`src/rtl/lfsr_roller.sv`:
```
// Dice-roll generator: Galois LFSR stepped on a linearly slowing cadence, with a recallable
// ring history of finished rolls. Define LFSR_ROLLER_SKIP_EN to let i_start in RUN end the roll early.
module lfsr_roller #(
  parameter int unsigned          LFSR_W      = 16,
  parameter logic [LFSR_W-1:0]    TAPS        = 16'hB400,
  parameter int unsigned          OUT_W       = 4,
  parameter int unsigned          DEPTH       = 16,
  parameter int unsigned          STEPS       = 16,
  parameter int unsigned          BASE_PERIOD = 2097152,
  parameter int unsigned          PERIOD_W    = 32
) (
  input  logic                       i_clk,
  input  logic                       i_rst,
  input  logic                       i_start,
  input  logic                       i_seed_valid,
  input  logic [LFSR_W-1:0]          i_seed,
  input  logic                       i_recall,
  input  logic [$clog2(DEPTH)-1:0]   i_recall_idx,
  output logic [OUT_W-1:0]           o_random_out,
  output logic [OUT_W-1:0]           o_stored_out,
  output logic                       o_busy,
  output logic                       o_done,
  output logic [$clog2(DEPTH):0]     o_count
);

  localparam int unsigned IDX_W  = $clog2(DEPTH);
  localparam int unsigned STEP_W = $clog2(STEPS + 1);
  localparam logic [PERIOD_W-1:0] BASE      = PERIOD_W'(BASE_PERIOD);
  localparam logic [STEP_W-1:0]   LAST_STEP = STEP_W'(STEPS - 1);
  localparam logic [IDX_W:0]      COUNT_MAX = (IDX_W + 1)'(DEPTH);

  typedef enum logic {StIdle, StRun} state_e;

  state_e              r_state, w_state_nxt;
  logic [LFSR_W-1:0]   r_lfsr, w_lfsr_nxt;
  logic [LFSR_W-1:0]   r_seed_cnt;
  logic [PERIOD_W-1:0] r_timer, w_timer_nxt;
  logic [PERIOD_W-1:0] r_limit, w_limit_nxt;
  logic [STEP_W-1:0]   r_step, w_step_nxt;
  logic [OUT_W-1:0]    r_out, w_out_nxt;
  logic                r_busy, w_busy_nxt;
  logic                r_done, w_done_nxt;
  logic [OUT_W-1:0]    r_hist [DEPTH];
  logic [IDX_W-1:0]    r_wptr;
  logic [IDX_W:0]      r_count;
  logic [OUT_W-1:0]    r_stored;

  logic [LFSR_W-1:0]   w_seed_raw, w_seed, w_lfsr_adv;
  logic [PERIOD_W-1:0] w_timer_inc;
  logic                w_sched, w_advance, w_last, w_hist_we, w_skip;
  logic [IDX_W-1:0]    w_rd_ptr;

  assign w_seed_raw  = i_seed_valid ? i_seed : r_seed_cnt;
  assign w_seed      = (w_seed_raw == '0) ? LFSR_W'(1) : w_seed_raw;
  assign w_lfsr_adv  = (r_lfsr >> 1) ^ (r_lfsr[0] ? TAPS : '0);
  assign w_timer_inc = r_timer + PERIOD_W'(1);
  assign w_sched     = (w_timer_inc == r_limit);

`ifdef LFSR_ROLLER_SKIP_EN
  logic r_skip, w_skip_nxt;
  assign w_skip = r_skip;
`else
  assign w_skip = 1'b0;
`endif

  // A pending skip and a scheduled advance on the same edge collapse into one advance.
  assign w_advance = (r_state == StRun) && (w_sched || w_skip);
  assign w_last    = w_advance && ((r_step == LAST_STEP) || w_skip);

  always_comb begin
    w_state_nxt = r_state;
    w_lfsr_nxt  = r_lfsr;
    w_timer_nxt = r_timer;
    w_limit_nxt = r_limit;
    w_step_nxt  = r_step;
    w_out_nxt   = r_out;
    w_busy_nxt  = r_busy;
    w_done_nxt  = 1'b0;
    w_hist_we   = 1'b0;
`ifdef LFSR_ROLLER_SKIP_EN
    w_skip_nxt  = r_skip;
`endif
    case (r_state)
      StIdle: begin
`ifdef LFSR_ROLLER_SKIP_EN
        w_skip_nxt = 1'b0;
`endif
        if (i_start) begin
          w_state_nxt = StRun;
          w_lfsr_nxt  = w_seed;
          w_out_nxt   = w_seed[OUT_W-1:0];
          w_busy_nxt  = 1'b1;
          w_timer_nxt = '0;
          w_step_nxt  = '0;
          w_limit_nxt = BASE;
        end
      end
      StRun: begin
        w_timer_nxt = w_timer_inc;
`ifdef LFSR_ROLLER_SKIP_EN
        if (i_start) w_skip_nxt = 1'b1;
`endif
        if (w_advance) begin
          w_lfsr_nxt  = w_lfsr_adv;
          w_out_nxt   = w_lfsr_adv[OUT_W-1:0];
          w_timer_nxt = '0;
          w_step_nxt  = r_step + STEP_W'(1);
          w_limit_nxt = r_limit + BASE;
          if (w_last) begin
            w_state_nxt = StIdle;
            w_busy_nxt  = 1'b0;
            w_done_nxt  = 1'b1;
            w_hist_we   = 1'b1;
`ifdef LFSR_ROLLER_SKIP_EN
            w_skip_nxt  = 1'b0;
`endif
          end
        end
      end
      default: w_state_nxt = StIdle;
    endcase
  end

  always_ff @(posedge i_clk or posedge i_rst) begin
    if (i_rst) begin
      r_state    <= StIdle;
      r_lfsr     <= LFSR_W'(1);
      r_seed_cnt <= '0;
      r_timer    <= '0;
      r_limit    <= '0;
      r_step     <= '0;
      r_out      <= '0;
      r_busy     <= 1'b0;
      r_done     <= 1'b0;
`ifdef LFSR_ROLLER_SKIP_EN
      r_skip     <= 1'b0;
`endif
    end else begin
      r_state    <= w_state_nxt;
      r_lfsr     <= w_lfsr_nxt;
      r_seed_cnt <= r_seed_cnt + LFSR_W'(1);
      r_timer    <= w_timer_nxt;
      r_limit    <= w_limit_nxt;
      r_step     <= w_step_nxt;
      r_out      <= w_out_nxt;
      r_busy     <= w_busy_nxt;
      r_done     <= w_done_nxt;
`ifdef LFSR_ROLLER_SKIP_EN
      r_skip     <= w_skip_nxt;
`endif
    end
  end

  // Index 0 is the newest entry, i.e. the slot just behind the write pointer.
  assign w_rd_ptr = r_wptr - IDX_W'(1) - i_recall_idx;

  always_ff @(posedge i_clk or posedge i_rst) begin
    if (i_rst) begin
      for (int unsigned i = 0; i < DEPTH; i++) r_hist[i] <= '0;
      r_wptr   <= '0;
      r_count  <= '0;
      r_stored <= '0;
    end else begin
      if (w_hist_we) begin
        r_hist[r_wptr] <= w_lfsr_adv[OUT_W-1:0];
        r_wptr         <= r_wptr + IDX_W'(1);
        if (r_count != COUNT_MAX) r_count <= r_count + (IDX_W + 1)'(1);
      end
      if (i_recall) begin
        r_stored <= ({1'b0, i_recall_idx} < r_count) ? r_hist[w_rd_ptr] : '0;
      end
    end
  end

  assign o_random_out = r_out;
  assign o_stored_out = r_stored;
  assign o_busy       = r_busy;
  assign o_done       = r_done;
  assign o_count      = r_count;

endmodule

```
`config.mk`:
```
export PLATFORM = asap7
export DESIGN_NAME = lfsr_roller
export DESIGN_NICKNAME = d
export VERILOG_FILES = /design/src/rtl/lfsr_roller.sv
export SDC_FILE = /design/constraint.sdc
export NUM_CORES = 1
export LEC_CHECK = 0
export BUFFER_PORTS_ARGS = -buffer_cell BUFx2_ASAP7_75t_R
export CAP_MARGIN = 10
export CORE_ASPECT_RATIO = 1.4
export CORE_UTILIZATION = 45
export CORNER = BC
export CTS_CLUSTER_DIAMETER = 15
export CTS_CLUSTER_SIZE = 25
export DETAILED_ROUTE_END_ITERATION = 8
export PLACE_DENSITY = 0.75
export SYNTH_ARGS = -nofsm -noshare
export SYNTH_HDL_FRONTEND = slang
export SYNTH_SLANG_ARGS = --single-unit
```
`constraint.sdc`:
```
# times in ps, capacitances in fF
create_clock -name i_clk -period 525 [get_ports i_clk]
set_input_delay 105 -clock i_clk [delete_from_list [all_inputs] [get_ports i_clk]]
set_output_delay 105 -clock i_clk [all_outputs]
set_load 1 [all_outputs]
```
`asap7_excerpts/config.mk`:
```
# Some lines of asap7/config.mk
# A value set with ?= is a default, which the design's own settings replace.
export DONT_USE_CELLS          = *x1p*_ASAP7* *xp*_ASAP7*
export DONT_USE_CELLS          += SDF* ICG*
export IO_PLACER_H             ?= M4
export IO_PLACER_V             ?= M5
export MIN_ROUTING_LAYER       ?= M2
export MIN_CLK_ROUTING_LAYER   ?= M4
export MAX_ROUTING_LAYER       ?= M7
```
`asap7_excerpts/tech.lef`:
```
# Some lines of asap7/lef/asap7_tech_1x_201209.lef
LAYER M1
  TYPE ROUTING ;
  DIRECTION VERTICAL ;
  PITCH 0.036 ;
  WIDTH 0.018 ;
END M1
LAYER M2
  TYPE ROUTING ;
  DIRECTION HORIZONTAL ;
  WIDTH 0.018 ;
  PITCH 0.045 0.036 ;
END M2
LAYER M3
  TYPE ROUTING ;
  DIRECTION VERTICAL ;
  PITCH 0.036 ;
  WIDTH 0.018 ;
END M3
LAYER M4
  TYPE ROUTING ;
  DIRECTION HORIZONTAL ;
  PITCH 0.048 ;
  WIDTH 0.024 ;
END M4
LAYER M5
  TYPE ROUTING ;
  DIRECTION VERTICAL ;
  PITCH 0.048 ;
  WIDTH 0.024 ;
END M5
LAYER M6
  TYPE ROUTING ;
  DIRECTION HORIZONTAL ;
  PITCH 0.064 ;
  WIDTH 0.032 ;
END M6
LAYER M7
  TYPE ROUTING ;
  DIRECTION VERTICAL ;
  PITCH 0.064 ;
  WIDTH 0.032 ;
  TYPE ROUTING ;
  DIRECTION VERTICAL ;
END M7
# Some lines of asap7/lef/asap7sc7p5t_28_R_1x_220121a.lef
SITE asap7sc7p5t
  CLASS CORE ;
  SIZE 0.054 BY 0.270 ;
END asap7sc7p5t
```
`asap7_excerpts/setRC.tcl`:
```
# Some lines of asap7/setRC.tcl
# Resistance in kohm and capacitance in fF, per um of wire. Final timing uses extracted values instead.
set_layer_rc -layer M2 -resistance 4.62311E-02 -capacitance 1.84542E-01
set_layer_rc -layer M3 -resistance 3.63251E-02 -capacitance 1.53955E-01
set_layer_rc -layer M4 -resistance 2.03083E-02 -capacitance 1.89434E-01
set_layer_rc -layer M5 -resistance 1.93005E-02 -capacitance 1.71593E-01
set_layer_rc -layer M6 -resistance 1.18619E-02 -capacitance 1.76146E-01
set_layer_rc -layer M7 -resistance 1.25311E-02 -capacitance 1.47030E-01
set_wire_rc -signal -resistance 3.23151E-02 -capacitance 1.73323E-01
set_wire_rc -clock -resistance 5.13971E-02 -capacitance 1.44549E-01
```
`asap7_excerpts/cells.lib`:
```
/* Excerpt of the cell library that the flow read, with its values unchanged. Cells: for some kinds
   of gate, the type with the most instances after synthesis of the first run. Some cells of the
   worst setup path after synthesis of the first run are included. Delay tables are given for some
   arcs of that path. Units and nominal conditions, the same in each file, are given once. Other
   cells, attributes and tables are omitted. */
/* asap7/lib/NLDM/asap7sc7p5t_AO_RVT_FF_nldm_211120.lib.gz */
library (asap7sc7p5t_AO_RVT_FF_nldm_211120) {
  delay_model : table_lookup;
  capacitive_load_unit (1,ff);
  leakage_power_unit : "1pW";
  time_unit : "1ps";
  voltage_unit : "1V";
  input_threshold_pct_fall : 50;
  input_threshold_pct_rise : 50;
  nom_temperature : 0;
  nom_voltage : 0.77;
  output_threshold_pct_fall : 50;
  output_threshold_pct_rise : 50;
  slew_lower_threshold_pct_fall : 10;
  slew_lower_threshold_pct_rise : 10;
  slew_upper_threshold_pct_fall : 90;
  slew_upper_threshold_pct_rise : 90;
  operating_conditions (PVT_0P77V_0C) {
    process : 1;
    temperature : 0;
    voltage : 0.77;
  }
  cell (AOI21x1_ASAP7_75t_R) {
    area : 0.11664;
    leakage_power () {
      value : 80.7926;
    }
    pin (Y) {
      direction : output;
      function : "(!A1 * !B) + (!A2 * !B)";
      max_capacitance : 23.04;
    }
    pin (A1) {
      direction : input;
      capacitance : 1.23979;
    }
    pin (A2) {
      direction : input;
      capacitance : 1.08977;
    }
    pin (B) {
      direction : input;
      capacitance : 1.24162;
    }
  }
}
/* asap7/lib/NLDM/asap7sc7p5t_INVBUF_RVT_FF_nldm_220122.lib.gz */
library (asap7sc7p5t_INVBUF_RVT_FF_nldm_211120) {
  cell (INVx1_ASAP7_75t_R) {
    area : 0.04374;
    leakage_power () {
      value : 32.6162;
    }
    pin (Y) {
      direction : output;
      function : "!A";
      max_capacitance : 46.08;
    }
    pin (A) {
      direction : input;
      capacitance : 0.683716;
    }
  }
}
/* asap7/lib/NLDM/asap7sc7p5t_SIMPLE_RVT_FF_nldm_211120.lib.gz */
library (asap7sc7p5t_SIMPLE_RVT_FF_nldm_250407) {
  lu_table_template (delay_template_7x7) {
    variable_1 : input_net_transition;
    variable_2 : total_output_net_capacitance;
  }
  cell (AND4x1_ASAP7_75t_R) {
    area : 0.10206;
    cell_leakage_power : 60.849;
    leakage_power () {
      value : 60.849;
    }
    pin (Y) {
      direction : output;
      function : "(A * B * C * D)";
      max_capacitance : 46.08;
    }
    pin (A) {
      direction : input;
      capacitance : 0.65759;
    }
    pin (B) {
      direction : input;
      capacitance : 0.613859;
    }
    pin (C) {
      direction : input;
      capacitance : 0.612111;
    }
    pin (D) {
      direction : input;
      capacitance : 0.630056;
    }
  }
  cell (AND5x1_ASAP7_75t_R) {
    area : 0.11664;
    pin (Y) {
      direction : output;
      function : "(A * B * C * D * E)";
      max_capacitance : 368.64;
      timing () {
        related_pin : "A";
        timing_sense : positive_unate;
        timing_type : combinational;
        cell_rise (delay_template_7x7) {
          index_1 ("5, 10, 20, 40, 80, 160, 320");
          index_2 ("5.76, 11.52, 23.04, 46.08, 92.16, 184.32, 368.64");
          values ( \
            "38.6892, 54.6222, 85.0969, 145.534, 266.199, 507.501, 990.003", \
            "39.8409, 55.7626, 86.2516, 146.653, 267.352, 508.596, 991.169", \
            "42.3615, 58.2987, 88.7789, 149.186, 269.886, 511.133, 993.703", \
            "46.6316, 62.6199, 93.1174, 153.531, 274.185, 515.468, 998.032", \
            "52.1097, 68.4059, 99.1352, 159.585, 280.261, 521.558, 1004", \
            "59.9927, 76.1255, 107.009, 167.914, 288.579, 529.832, 1012.34", \
            "71.4685, 87.565, 118.273, 179.105, 300.341, 541.629, 1024.17" \
          );
        }
      }
    }
    pin (A) {
      direction : input;
      capacitance : 0.565781;
    }
    pin (B) {
      direction : input;
      capacitance : 0.521039;
    }
    pin (C) {
      direction : input;
      capacitance : 0.519626;
    }
    pin (D) {
      direction : input;
      capacitance : 0.519304;
    }
    pin (E) {
      direction : input;
      capacitance : 0.560405;
    }
  }
  cell (NAND3x1_ASAP7_75t_R) {
    area : 0.16038;
    pin (Y) {
      direction : output;
      function : "(!A) + (!B) + (!C)";
      max_capacitance : 46.08;
      timing () {
        related_pin : "B";
        timing_sense : negative_unate;
        timing_type : combinational;
        cell_fall (delay_template_7x7) {
          index_1 ("5, 10, 20, 40, 80, 160, 320");
          index_2 ("0.72, 1.44, 2.88, 5.76, 11.52, 23.04, 46.08");
          values ( \
            "6.46489, 7.92245, 10.7867, 16.4619, 27.7854, 50.3906, 95.598", \
            "7.39257, 9.00735, 11.9068, 17.6037, 28.9277, 51.5575, 96.7517", \
            "8.5827, 10.4548, 13.7875, 19.7356, 31.0854, 53.7185, 98.9277", \
            "9.99631, 12.3912, 16.458, 23.3216, 35.3422, 58.007, 103.246", \
            "10.968, 14.2238, 19.666, 28.327, 42.36, 66.5594, 111.866", \
            "10.3277, 14.9019, 22.3271, 34.0246, 52.087, 80.522, 128.941", \
            "6.11377, 12.363, 22.4742, 38.4342, 62.6784, 99.2801, 156.794" \
          );
        }
      }
    }
    pin (A) {
      direction : input;
      capacitance : 1.42068;
    }
    pin (B) {
      direction : input;
      capacitance : 1.38196;
    }
    pin (C) {
      direction : input;
      capacitance : 1.33341;
    }
  }
  cell (OR5x1_ASAP7_75t_R) {
    area : 0.11664;
    pin (Y) {
      direction : output;
      function : "(A) + (B) + (C) + (D) + (E)";
      max_capacitance : 46.08;
      timing () {
        related_pin : "D";
        timing_sense : positive_unate;
        timing_type : combinational;
        cell_fall (delay_template_7x7) {
          index_1 ("5, 10, 20, 40, 80, 160, 320");
          index_2 ("0.72, 1.44, 2.88, 5.76, 11.52, 23.04, 46.08");
          values ( \
            "31.0154, 34.1902, 39.3472, 47.8413, 62.5728, 89.858, 143.277", \
            "31.9488, 35.1254, 40.2692, 48.7728, 63.4906, 90.7866, 144.206", \
            "33.6021, 36.7786, 41.9195, 50.4247, 65.15, 92.4509, 145.871", \
            "36.3921, 39.5975, 44.7668, 53.2798, 68.0244, 95.3381, 148.739", \
            "40.2084, 43.5131, 48.8743, 57.6098, 72.5667, 99.9795, 153.383", \
            "46.3699, 49.8347, 55.3851, 64.3203, 79.5006, 107.21, 160.851", \
            "57.3596, 61.1592, 67.1435, 76.5934, 92.1576, 120.086, 173.673" \
          );
        }
      }
    }
    pin (A) {
      direction : input;
      capacitance : 0.56734;
    }
    pin (B) {
      direction : input;
      capacitance : 0.522478;
    }
    pin (C) {
      direction : input;
      capacitance : 0.520474;
    }
    pin (D) {
      direction : input;
      capacitance : 0.52088;
    }
    pin (E) {
      direction : input;
      capacitance : 0.561649;
    }
  }
}
/* asap7/lib/NLDM/asap7sc7p5t_SEQ_RVT_FF_nldm_220123.lib */
library (asap7sc7p5t_SEQ_RVT_FF_nldm_220123) {
  cell (DFFASRHQNx1_ASAP7_75t_R) {
    area : 0.37908;
    leakage_power () {
      value : 190.671;
    }
    pin (QN) {
      direction : output;
      function : "IQN";
      max_capacitance : 46.08;
    }
    pin (CLK) {
      direction : input;
      capacitance : 0.503152;
    }
    pin (D) {
      direction : input;
      capacitance : 0.623429;
    }
    pin (RESETN) {
      direction : input;
      capacitance : 0.802909;
    }
    pin (SETN) {
      direction : input;
      capacitance : 1.16446;
    }
    ff (IQN,IQNN) {
      clear : "!SETN";
      clocked_on : "CLK";
      next_state : "!D";
      preset : "!RESETN";
    }
  }
}
```
After elaboration in Yosys (flattened, before gate mapping)
Index checks and enable logic that the tools add are counted.

Mux-type cells: 36. Magnitude comparators: 4. Reductions and logical operators: 7. Equal/unequal tests: 6. Add/subtract/negate cells: 8. Bitwise operators: 4.

Operators by type and width (number): 32-bit 2-to-1 mux (4); 32-bit case mux with 2 select lines (2); 16-bit 2-to-1 mux (5); 64-bit bitwise mux (1); 32-bit by 1-bit adder with 32-bit output (second input constant) (1); 32-bit by 22-bit adder with 32-bit output (second input constant) (1); 32-bit equality test (1); 16-bit case mux with 2 select lines (1); 4-bit 2-to-1 mux (6); 16-bit by 1-bit adder with 16-bit output (second input constant) (1); 4-bit binary-select mux with 4-bit select (1); 4-bit demux with 4-bit select (1); 16-bit logical NOT (1); 15-bit by 16-bit XOR with 16-bit output (1); 5-bit by 1-bit adder with 5-bit output (second input constant) (2); 5-bit >= comparator (second input constant) (2); 5-bit 2-to-1 mux (2); 4-bit NOT with 5-bit output (2); 5-bit case mux with 2 select lines (1); 1-bit 2-to-1 mux (9); 4-bit case mux with 2 select lines (1); 5-bit by 4-bit equality test with 1-bit output (second input constant) (1); 4-bit by 5-bit < comparator with 1-bit output (1); 5-bit by 1-bit < comparator with 1-bit output (second input constant) (1); 11 further kinds (16).

Output and inout port bits: 15. Bits of input ports: 25. Bits in registers: 185.

Longest topological paths before layout
Gate-level depths: netlist of the first run.

Word-level depth: 8. Gate-level depth with buffers: 13. Depth with buffers taken out: 9.

Worst setup path after synthesis of the first run
Ideal clock, no wire load.

Kind: register to register. Start point: register r_timer[11]. End point: register r_hist[32] (netlist name). Setup time: 15.2 ps. Buffers on the path: 3. Setup slack: 168.2 ps. Period minus slack after synthesis: 356.8 ps. Stages on the path, launching flop included: 13. Required time: 509.8 ps. Arrival time: 341.6 ps. Cell sequence: DFFASRHQNx1 > BUFx4f > OR5x1 > OR4x1 > OR3x1 > XNOR2x2 > AND5x1 > AND5x1 > AND5x2 > BUFx6f > BUFx6f > NAND3x1 > AOI21x1.

Cells in the longest elaborated chain, start to end: 7.

Ends and longest elaborated chain: start, declared (RTL line 37) `logic [PERIOD_W-1:0] r_timer, w_timer_nxt;`; start signal, assigned (RTL line 142) `r_timer <= w_timer_nxt;`; 32-bit by 1-bit adder with 32-bit output (*) (RTL line 56) `assign w_timer_inc = r_timer + PERIOD_W'(1);`; 32-bit equality test (*) (RTL line 57) `assign w_sched = (w_timer_inc == r_limit);`; 1-bit logical AND (*) (RTL line 67) `assign w_advance = (r_state == StRun) && (w_sched || w_skip);`; 1-bit logical AND (RTL line 68) `assign w_last = w_advance && ((r_step == LAST_STEP) || w_skip);`; 1-bit 2-to-1 mux (RTL line 109) `if (w_last) begin`; 1-bit 2-to-1 mux (*) (RTL line 103) `if (w_advance) begin`; 1-bit 2-to-1 mux (*) (RTL line 83) `case (r_state)`; end signal, assigned by index (RTL line 165) `r_hist[r_wptr] <= w_lfsr_adv[OUT_W-1:0];`; end, declared (RTL line 43) `logic [OUT_W-1:0] r_hist [DEPTH];`.

Mark *: on every way between the ends. The rest lies on a longest branch, timed or not. A chain may end at the register's enable or synchronous reset.

Final worst setup path of the first run
Start point: register r_timer[0]. End point: register r_hist[33] (netlist name).

The elaborated chain is that of the path after synthesis.

Cells and area after synthesis of the first run, for the excerpt's cell types
Cells by type: DFFASRHQNx1 (number 161, total area 61.032 µm²); INVx1 (number 98, total area 4.287 µm²); AOI21x1 (number 89, total area 10.381 µm²); AND4x1 (number 71, total area 7.246 µm²); AND5x1 (number 9, total area 1.050 µm²); OR5x1 (number 5, total area 0.583 µm²); NAND3x1 (number 4, total area 0.642 µm²); types not in the excerpt (30) (number 585, total area 62.432 µm²); total (number 1022, total area 147.652 µm²).

Cell delays on the worst setup path before layout of the first run
Ideal clock, no wire load.

Kind: register to register. Launch clock arrival: 0.0 ps.

Arcs: DFFASRHQNx1 (timing arc CLK->QN, edges rise->fall, input transition 0.0 ps, fanout 1, load 1.09 fF, cell delay 37.0 ps); BUFx4f (timing arc A->Y, edges fall->fall, input transition 16.8 ps, fanout 7, load 5.39 fF, cell delay 18.5 ps); OR5x1 (timing arc D->Y, edges fall->fall, input transition 10.3 ps, fanout 4, load 3.19 fF, cell delay 41.2 ps); OR4x1 (timing arc C->Y, edges fall->fall, input transition 24.4 ps, fanout 5, load 4.02 fF, cell delay 39.1 ps); OR3x1 (timing arc B->Y, edges fall->fall, input transition 26.3 ps, fanout 2, load 2.00 fF, cell delay 27.8 ps); XNOR2x2 (timing arc B->Y, edges fall->rise, input transition 15.2 ps, fanout 3, load 2.42 fF, cell delay 24.6 ps); AND5x1 (timing arc A->Y, edges rise->rise, input transition 12.2 ps, fanout 2, load 1.04 fF, cell delay 27.3 ps); AND5x1 (timing arc C->Y, edges rise->rise, input transition 14.2 ps, fanout 1, load 1.03 fF, cell delay 30.4 ps); AND5x2 (timing arc E->Y, edges rise->rise, input transition 14.1 ps, fanout 2, load 1.91 fF, cell delay 31.1 ps); BUFx6f (timing arc A->Y, edges rise->rise, input transition 13.7 ps, fanout 10, load 13.19 fF, cell delay 19.1 ps); BUFx6f (timing arc A->Y, edges rise->rise, input transition 16.7 ps, fanout 10, load 9.68 fF, cell delay 18.1 ps); NAND3x1 (timing arc B->Y, edges rise->fall, input transition 13.2 ps, fanout 4, load 4.36 fF, cell delay 15.5 ps); AOI21x1 (timing arc A2->Y, edges fall->rise, input transition 31.1 ps, fanout 1, load 0.62 fF, cell delay 11.7 ps).

Arrival time: 341.6 ps. Required time: 509.8 ps. Setup slack: 168.2 ps.

==> run metrics, run 1 <==
max-slew violations=0; sequential fraction of the synthesis area=about two fifths; placed cells=1310; kind of critical path=register to register; outcome=completed; Min-Delay Endpoint=r_hist[21]$_DFFE_PP0P_; simple-gate portion of the synthesized area=24.6%; crit path time final=440 ps; Data required, critical path=567 ps; clock network fraction of total power=between 60% and 70%; RR Startpoint=r_timer[0]$_DFFE_PP0P_; r2r setup slk=approximately 85 ps; Clock Skew=7.90 ps; final setup fails=0; slew margin rel.=between 20% and 30%; Starting Density=45.3%; Seq cells post-synth=161; final instance area=165 um^2; total global routing track utilization=8.60%; crit path DAT=482 ps; PwrDens=between 5000 and 6000 nW/um^2; Tot Pwr=0.925 mW; post-route insts no fill=1342; vias in the first global route=8990; Yosys cell types=37; drt pass-1 iters=4; worst reg2reg path depth=11; TritonCTS clock tree=built; largest net degree at the start of global routing=71; RePlAce Congestion=0.614; setup tns final=0 ps; post-synth top area share=41.3%; syn_area_per_cell=0.144 um^2; VDD IR-drop max=3300 uV; Max Clock Freq=2280 MHz; Hold WC Path Type=register to register; IO Pins=40; Vias/cell=7.32; Worst Setup SP=r_timer[0]$_DFFE_PP0P_; CTS H-tree lvls=4; initial DRC count=334; main flop type after synthesis=DFFASRHQNx1; switch share=27.8%; main combinational cell family by area after synthesis=simple AND/OR/NAND/NOR gates; hold path start=r_hist[21]$_DFFE_PP0P_; Syn Std Cell Area=148 um^2; Hold-fix buffers, CTS=0; Bufs on Longest Clock Path=2; Max Cap Viol=0; Adder-Cell Fraction of Synth Area=less than 1%; Worst-Skew Late Latency=~63 ps; DRC Markers=0; Yosys warning count=1; type of origin of the critical path=register; layout net count=1198; Post-CTS Setup Inserts=0; TritonCTS Sinks=161; Clock Root Buffer=BUFx8; ant diodes=0; final hold viol count=0; number of gates resized after CTS=0; Compound-Gate Fraction of Synth Area=20.3%; crit-path max cell delay=59 ps; largest area contributor in the netlist=DFFASRHQNx1; drt total wl=2.81 mm; die height=about 23 um; slowest library cell on the worst path=DFFASRHQNx1; IO buf count=39; total core area=326 um^2; Area growth, synth to finish=11.6%; routed wl M3=between 1.5 and 2 mm; final worst-path cycle share=83.7%; clock slew at reported path FFs=roughly 12 ps; worst hold path depth=1; post-route ant nets=0; synth top area cells=DFFASRHQNx1 41%, AOI21x1 7.0%, AND4x1 4.9%; combinational share of power=6.1%; worst-path maximum fanout=39; RSZ-0062 raised after global routing=false; DR WL M4=207 um; WL per Instance=2.09 um; crit path cell chain=OR4x1 > BUFx3 > OR3x1 > OR2x2 > NAND2x1 > AND5x1 > AND5x1 > AND5x2 > BUFx3 > NAND3x1 > AOI21x1; internal power=0.667 mW; Crit. End Element=register; first-pass GRT wire length=4.55 mm; detailed-route via count=9819; DIE WIDTH=roughly 17 um; commonest cells after routing, fill and taps aside=161 x DFFASRHQNx1, 161 x TIEHIx1, 97 x INVx1, 89 x AOI21x1, 71 x AND4x1; async set-reset flop share out of synthesis=100%; die area=406 um^2; sequential power share=30.9%; xor-xnor portion of the synthesized cell area=5.76%; NetSw=about 0.26 mW; HPWL after DPL=2.00 mm; length of routed wiring on M2=952 um; Worst-Margin Slew=233 ps; cell area after placement=~160 um^2; cells after synthesis=1022; Rows=79; total CTS buffers=17; GRT overflow=0; Pleak=88.2 nW; end of the worst register-to-register path=r_hist[33]$_DFFE_PP0P_; share of cells above drive strength 1=24.2%
==> worst max-delay path: cells and delay by family (launching register included) <==
kind | cells | cell delay [ps]
buffers and inverters | 2 | 65
AO/OA/AOI/OAI | 1 | 15
flip-flops | 1 | 59
AND/OR/NAND/NOR | 8 | 252
==> cells by family after synthesis <==
kind of cell,Yosys count
AO/OA/AOI/OAI,272
AND/OR/NAND/NOR,352
adder cells (fa/ha/maj),5
XOR/XNOR,53
other,1
buffers and inverters,178
flip-flops,161
==> registers in the layout (all words and copies together), names as in the netlist <==
signal and flops:
o_busy 1, o_count 5, o_done 1, o_random_out 1, o_stored_out 4, r_hist 64, r_lfsr 16, r_limit 11
r_seed_cnt 16, r_state 1, r_step 5, r_timer 32, r_wptr 4
==> worst max-delay path by stage <==
stage,cells after the start,to
floorplan,1,r_lfsr[0]$_DFFE_PP1P_
global placement,11,r_hist[33]$_DFFE_PP0P_
detailed placement,11,r_hist[32]$_DFFE_PP0P_
CTS,11,r_hist[32]$_DFFE_PP0P_
global route,11,r_hist[32]$_DFFE_PP0P_
finish,11,r_hist[33]$_DFFE_PP0P_
==> area by class of cell <==
class / count / area (um^2)
multi-input cells: 682 / 75.6
flip-flops and latches: 161 / 61.0
fillers: 1618 / 161
repair buffers: 50 / 3.92
tie cells: 161 / 7.04
clock buffers: 23 / 6.43
inverters: 98 / 4.32
clock inverters: 9 / 1.85
well taps: 158 / 4.61
==> power by group through the flow <==
stage,Sequential (mW),Clock (mW),Combinational [mW]
5_1_grt,0.285,0.604,0.0596
2_1_floorplan,0.294,0,0.0455
6_report,0.286,0.583,0.0561
4_1_cts,0.286,0.591,0.0555
3_3_place_gp,0.292,0,0.0552
3_5_place_dp,0.292,0,0.0554
==> stage by stage <==
step / setup slack [ps] / utilization (%) / hold slack, ps
global placement: 106 / 48.0 / 39.0
global route: 82.7 / 50.5 / 40.3
floorplan: 2.18 / - / 37.0
CTS: 97.4 / 50.5 / 39.3
detailed placement: 102 / 48.0 / 39.1
finish: 85.4 / 50.5 / 39.3
==> metal layers <==
metal  vias to the layer above  global-route usage [%]
M1                        3683                       -
M2                        5583                    18.3
M3                         494                    19.3
M4                          57                    1.77
M5                           2                    2.25
M6                           0                       0
M7                           -                       0
==> cell usage after synthesis, types with 35 or more instances <==
library cell / number
OR3x1: 43
NAND2x1: 45
OAI21x1: 35
AND4x1: 71
NOR2x1: 47
BUFx2: 64
DFFASRHQNx1: 161
AOI21x1: 89
OA211x2: 47
AND2x2: 48
AO21x1: 68
INVx1: 98
XNOR2x2: 39
No activity file was read; power rests on OpenSTA's default activity.
==> inputs of run 2 (changes only) <==
--- a/config.mk
+++ b/config.mk
@@ -13,7 +13,7 @@
 export CTS_CLUSTER_DIAMETER = 15
 export CTS_CLUSTER_SIZE = 25
 export DETAILED_ROUTE_END_ITERATION = 8
-export PLACE_DENSITY = 0.75
+export PLACE_DENSITY = 0.72
 export SYNTH_ARGS = -nofsm -noshare
 export SYNTH_HDL_FRONTEND = slang
 export SYNTH_SLANG_ARGS = --single-unit
==> constraint.sdc (replaced) <==
# times in ps, capacitances in fF
create_clock -name i_clk -period 415 [get_ports i_clk]
set_input_delay 83 -clock i_clk [delete_from_list [all_inputs] [get_ports i_clk]]
set_output_delay 83 -clock i_clk [all_outputs]
set_load 1 [all_outputs]
==> run 2 against run 1 <==
Worst hold slack worse by 1.4 ps. Utilization grew 0.22 points. Count of clock-buffer cells in the layout fell by 1. Register-to-register slack worse by 71 ps. Sequential share of layout area is 0.16 points lower. Critical path depth shrank 1. Flip-flop and latch count unchanged. First-iteration DRC count decreased by 16%. Die area stayed put. Critical path type unchanged.
==> run metrics, run 2 (same netlist as run 1, synthesis figures left out) <==
outcome=completed; drt total wl=about 2.9 mm; Rows=79; crit path time final=approximately 400 ps; IO Pins=40; area of the multi-input gates=75.6 um^2; combinational share of power=6.3%; DRC Markers=0; clock network fraction of total power=61.9%; total core area=~330 um^2; die height=23.4 um; total CTS buffers=17; Area growth, synth to finish=12.1%; worst-path maximum fanout=41; max reg flops=64; Max Cap Viol=0; CTS H-tree lvls=4; Starting Density=45.3%; drt pass-1 iters=4; Vias/cell=7.41; Post-CTS Setup Inserts=0; FILL cells=1665; largest net degree at the start of global routing=64; PwrDens=6850 nW/um^2; NetSw=approximately 0.32 mW; layout net count=1216; GRT overflow=0; Hold-fix buffers, CTS=0; setup tns final=0 ps; VDD IR-drop max=between 4000 and 5000 uV; first-pass GRT wire length=4.68 mm; sequential power share=between 30% and 40%; post-route ant nets=0; kind of critical path=register to register; die area=slightly above 400 um^2; TritonCTS Sinks=161; max-slew violations=0; initial DRC count=281; final setup fails=0; DIE WIDTH=17.3 um; Data required, critical path=~460 ps; HPWL after DPL=2.12 mm; TritonCTS clock tree=built; switch share=between 20 and 30%; Worst-Skew Late Latency=63 ps; Crit. End Element=register; vias in the first global route=9247; Storage cell area=61.0 um^2; Worst-Margin Slew=213 ps; share of cells above drive strength 1=25.3%; detailed-route via count=10.1k; ant diodes=0; commonest cells after routing, fill and taps aside=161 x DFFASRHQNx1, 161 x TIEHIx1, 97 x INVx1, 89 x AOI21x1, 71 x AND4x1; internal power=0.817 mW; WL per Instance=2.16 um; final worst-path cycle share=96.5%; type of origin of the critical path=register; total global routing track utilization=8.86%; final hold viol count=0; fin util=between 50% and 60%; crit path DAT=443 ps; Bufs on Longest Clock Path=2; slew margin rel.=33.5%; Pleak=around 90 nW; Clock Root Buffer=BUFx8; Regs by FF count=r_hist x64, r_timer x32; IO buf count=39; Clock Skew=between 7 and 8 ps; Max Clock Freq=roughly 2500 MHz; Hold WC Path Type=input port to asynchronous set/reset pin; number of gates resized after CTS=0; clock slew at reported path FFs=10 ps; RePlAce Congestion=0.580; RSZ-0062 raised after global routing=false; Tot Pwr=~1.1 mW; largest register by flop count=r_hist
==> run 2: cell types whose count changed in the layout (fill, tap and decap cells not counted) <==
| cell | before | now |
|---|---|---|
| BUFx8 | 3 | 2 |
| INVx5 | 4 | 6 |
| BUFx6f | 2 | 7 |
| CKINVDCx6p67 | 3 | 1 |
| BUFx3 | 9 | 22 |
| BUFx12 | 3 | 2 |
| BUFx2 | 40 | 41 |
| CKINVDCx5p33 | 1 | 0 |
==> run 2: power by group through the flow <==
stage / sequential, mW / clock, mW / combinational (mW)
after floorplan: 0.370 / 0 / 0.0575
after global placement: 0.369 / 0 / 0.0703
after detailed placement: 0.369 / 0 / 0.0705
after CTS: 0.361 / 0.708 / 0.0706
after global routing: 0.361 / 0.727 / 0.0754
final: 0.361 / 0.701 / 0.0712
==> run 2: final timing paths <==
path	start	to	slack, ps	depth (start not counted)
max in group asynchronous	i_rst	r_step[1]$_DFFE_PP0P_	253	3
hold / removal	i_rst	r_timer[5]$_DFFE_PP0P_	38	2
setup reg to reg	r_timer[12]$_DFFE_PP0P_	r_hist[33]$_DFFE_PP0P_	15	10
setup / recovery	r_timer[12]$_DFFE_PP0P_	r_hist[33]$_DFFE_PP0P_	15	10
hold reg to reg	r_hist[7]$_DFFE_PP0P_	r_hist[7]$_DFFE_PP0P_	40	1
min in group i_clk	r_hist[7]$_DFFE_PP0P_	r_hist[7]$_DFFE_PP0P_	40	1
==> run 2: layout make-up <==
cell class                      instances  share of cell area (%)
Sequential cell                       161                    36.9
Clock buffer                           22                    3.68
Tie cell                              161                    4.26
Multi-Input combinational cell        682                    45.7
Tap cell                              158                    2.78
Timing Repair Buffer                   68                    3.50
Clock inverter                          8                   0.626
Inverter                               98                    2.61
==> run 2: layer usage <==
layer  GRT usage (%)  vias to the layer above  wire length, um
M1                 -                     3718                -
M2              18.5                     5783              995
M3              20.3                      492             1680
M4              1.68                       71              197
M5              2.17                        0               60
M6                 0                        0                0
M7                 0                        -                0
==> run 2: through the flow <==
stage          setup slack [ps]  area [um^2]  std cells  hold WS [ps]
4_1_cts                    25.5          165       1358          39.4
3_3_place_gp               36.6          158       1328          38.8
2_1_floorplan              58.2          155       1182          37.0
6_report                   14.7          165       1358          38.0
5_1_grt                    9.67          165       1358          40.3
3_5_place_dp               31.6          158       1328          39.2
==> run 2: critical path: stages (launching register included) <==
cell	delay (ps)
DFFASRHQNx1	55
OR5x1	46
OR3x1	43
OR2x2	28
XNOR2x2	23
AND5x1	32
AND5x1	31
AND5x2	34
BUFx6f	26
NAND3x1	25
AOI21x1	15
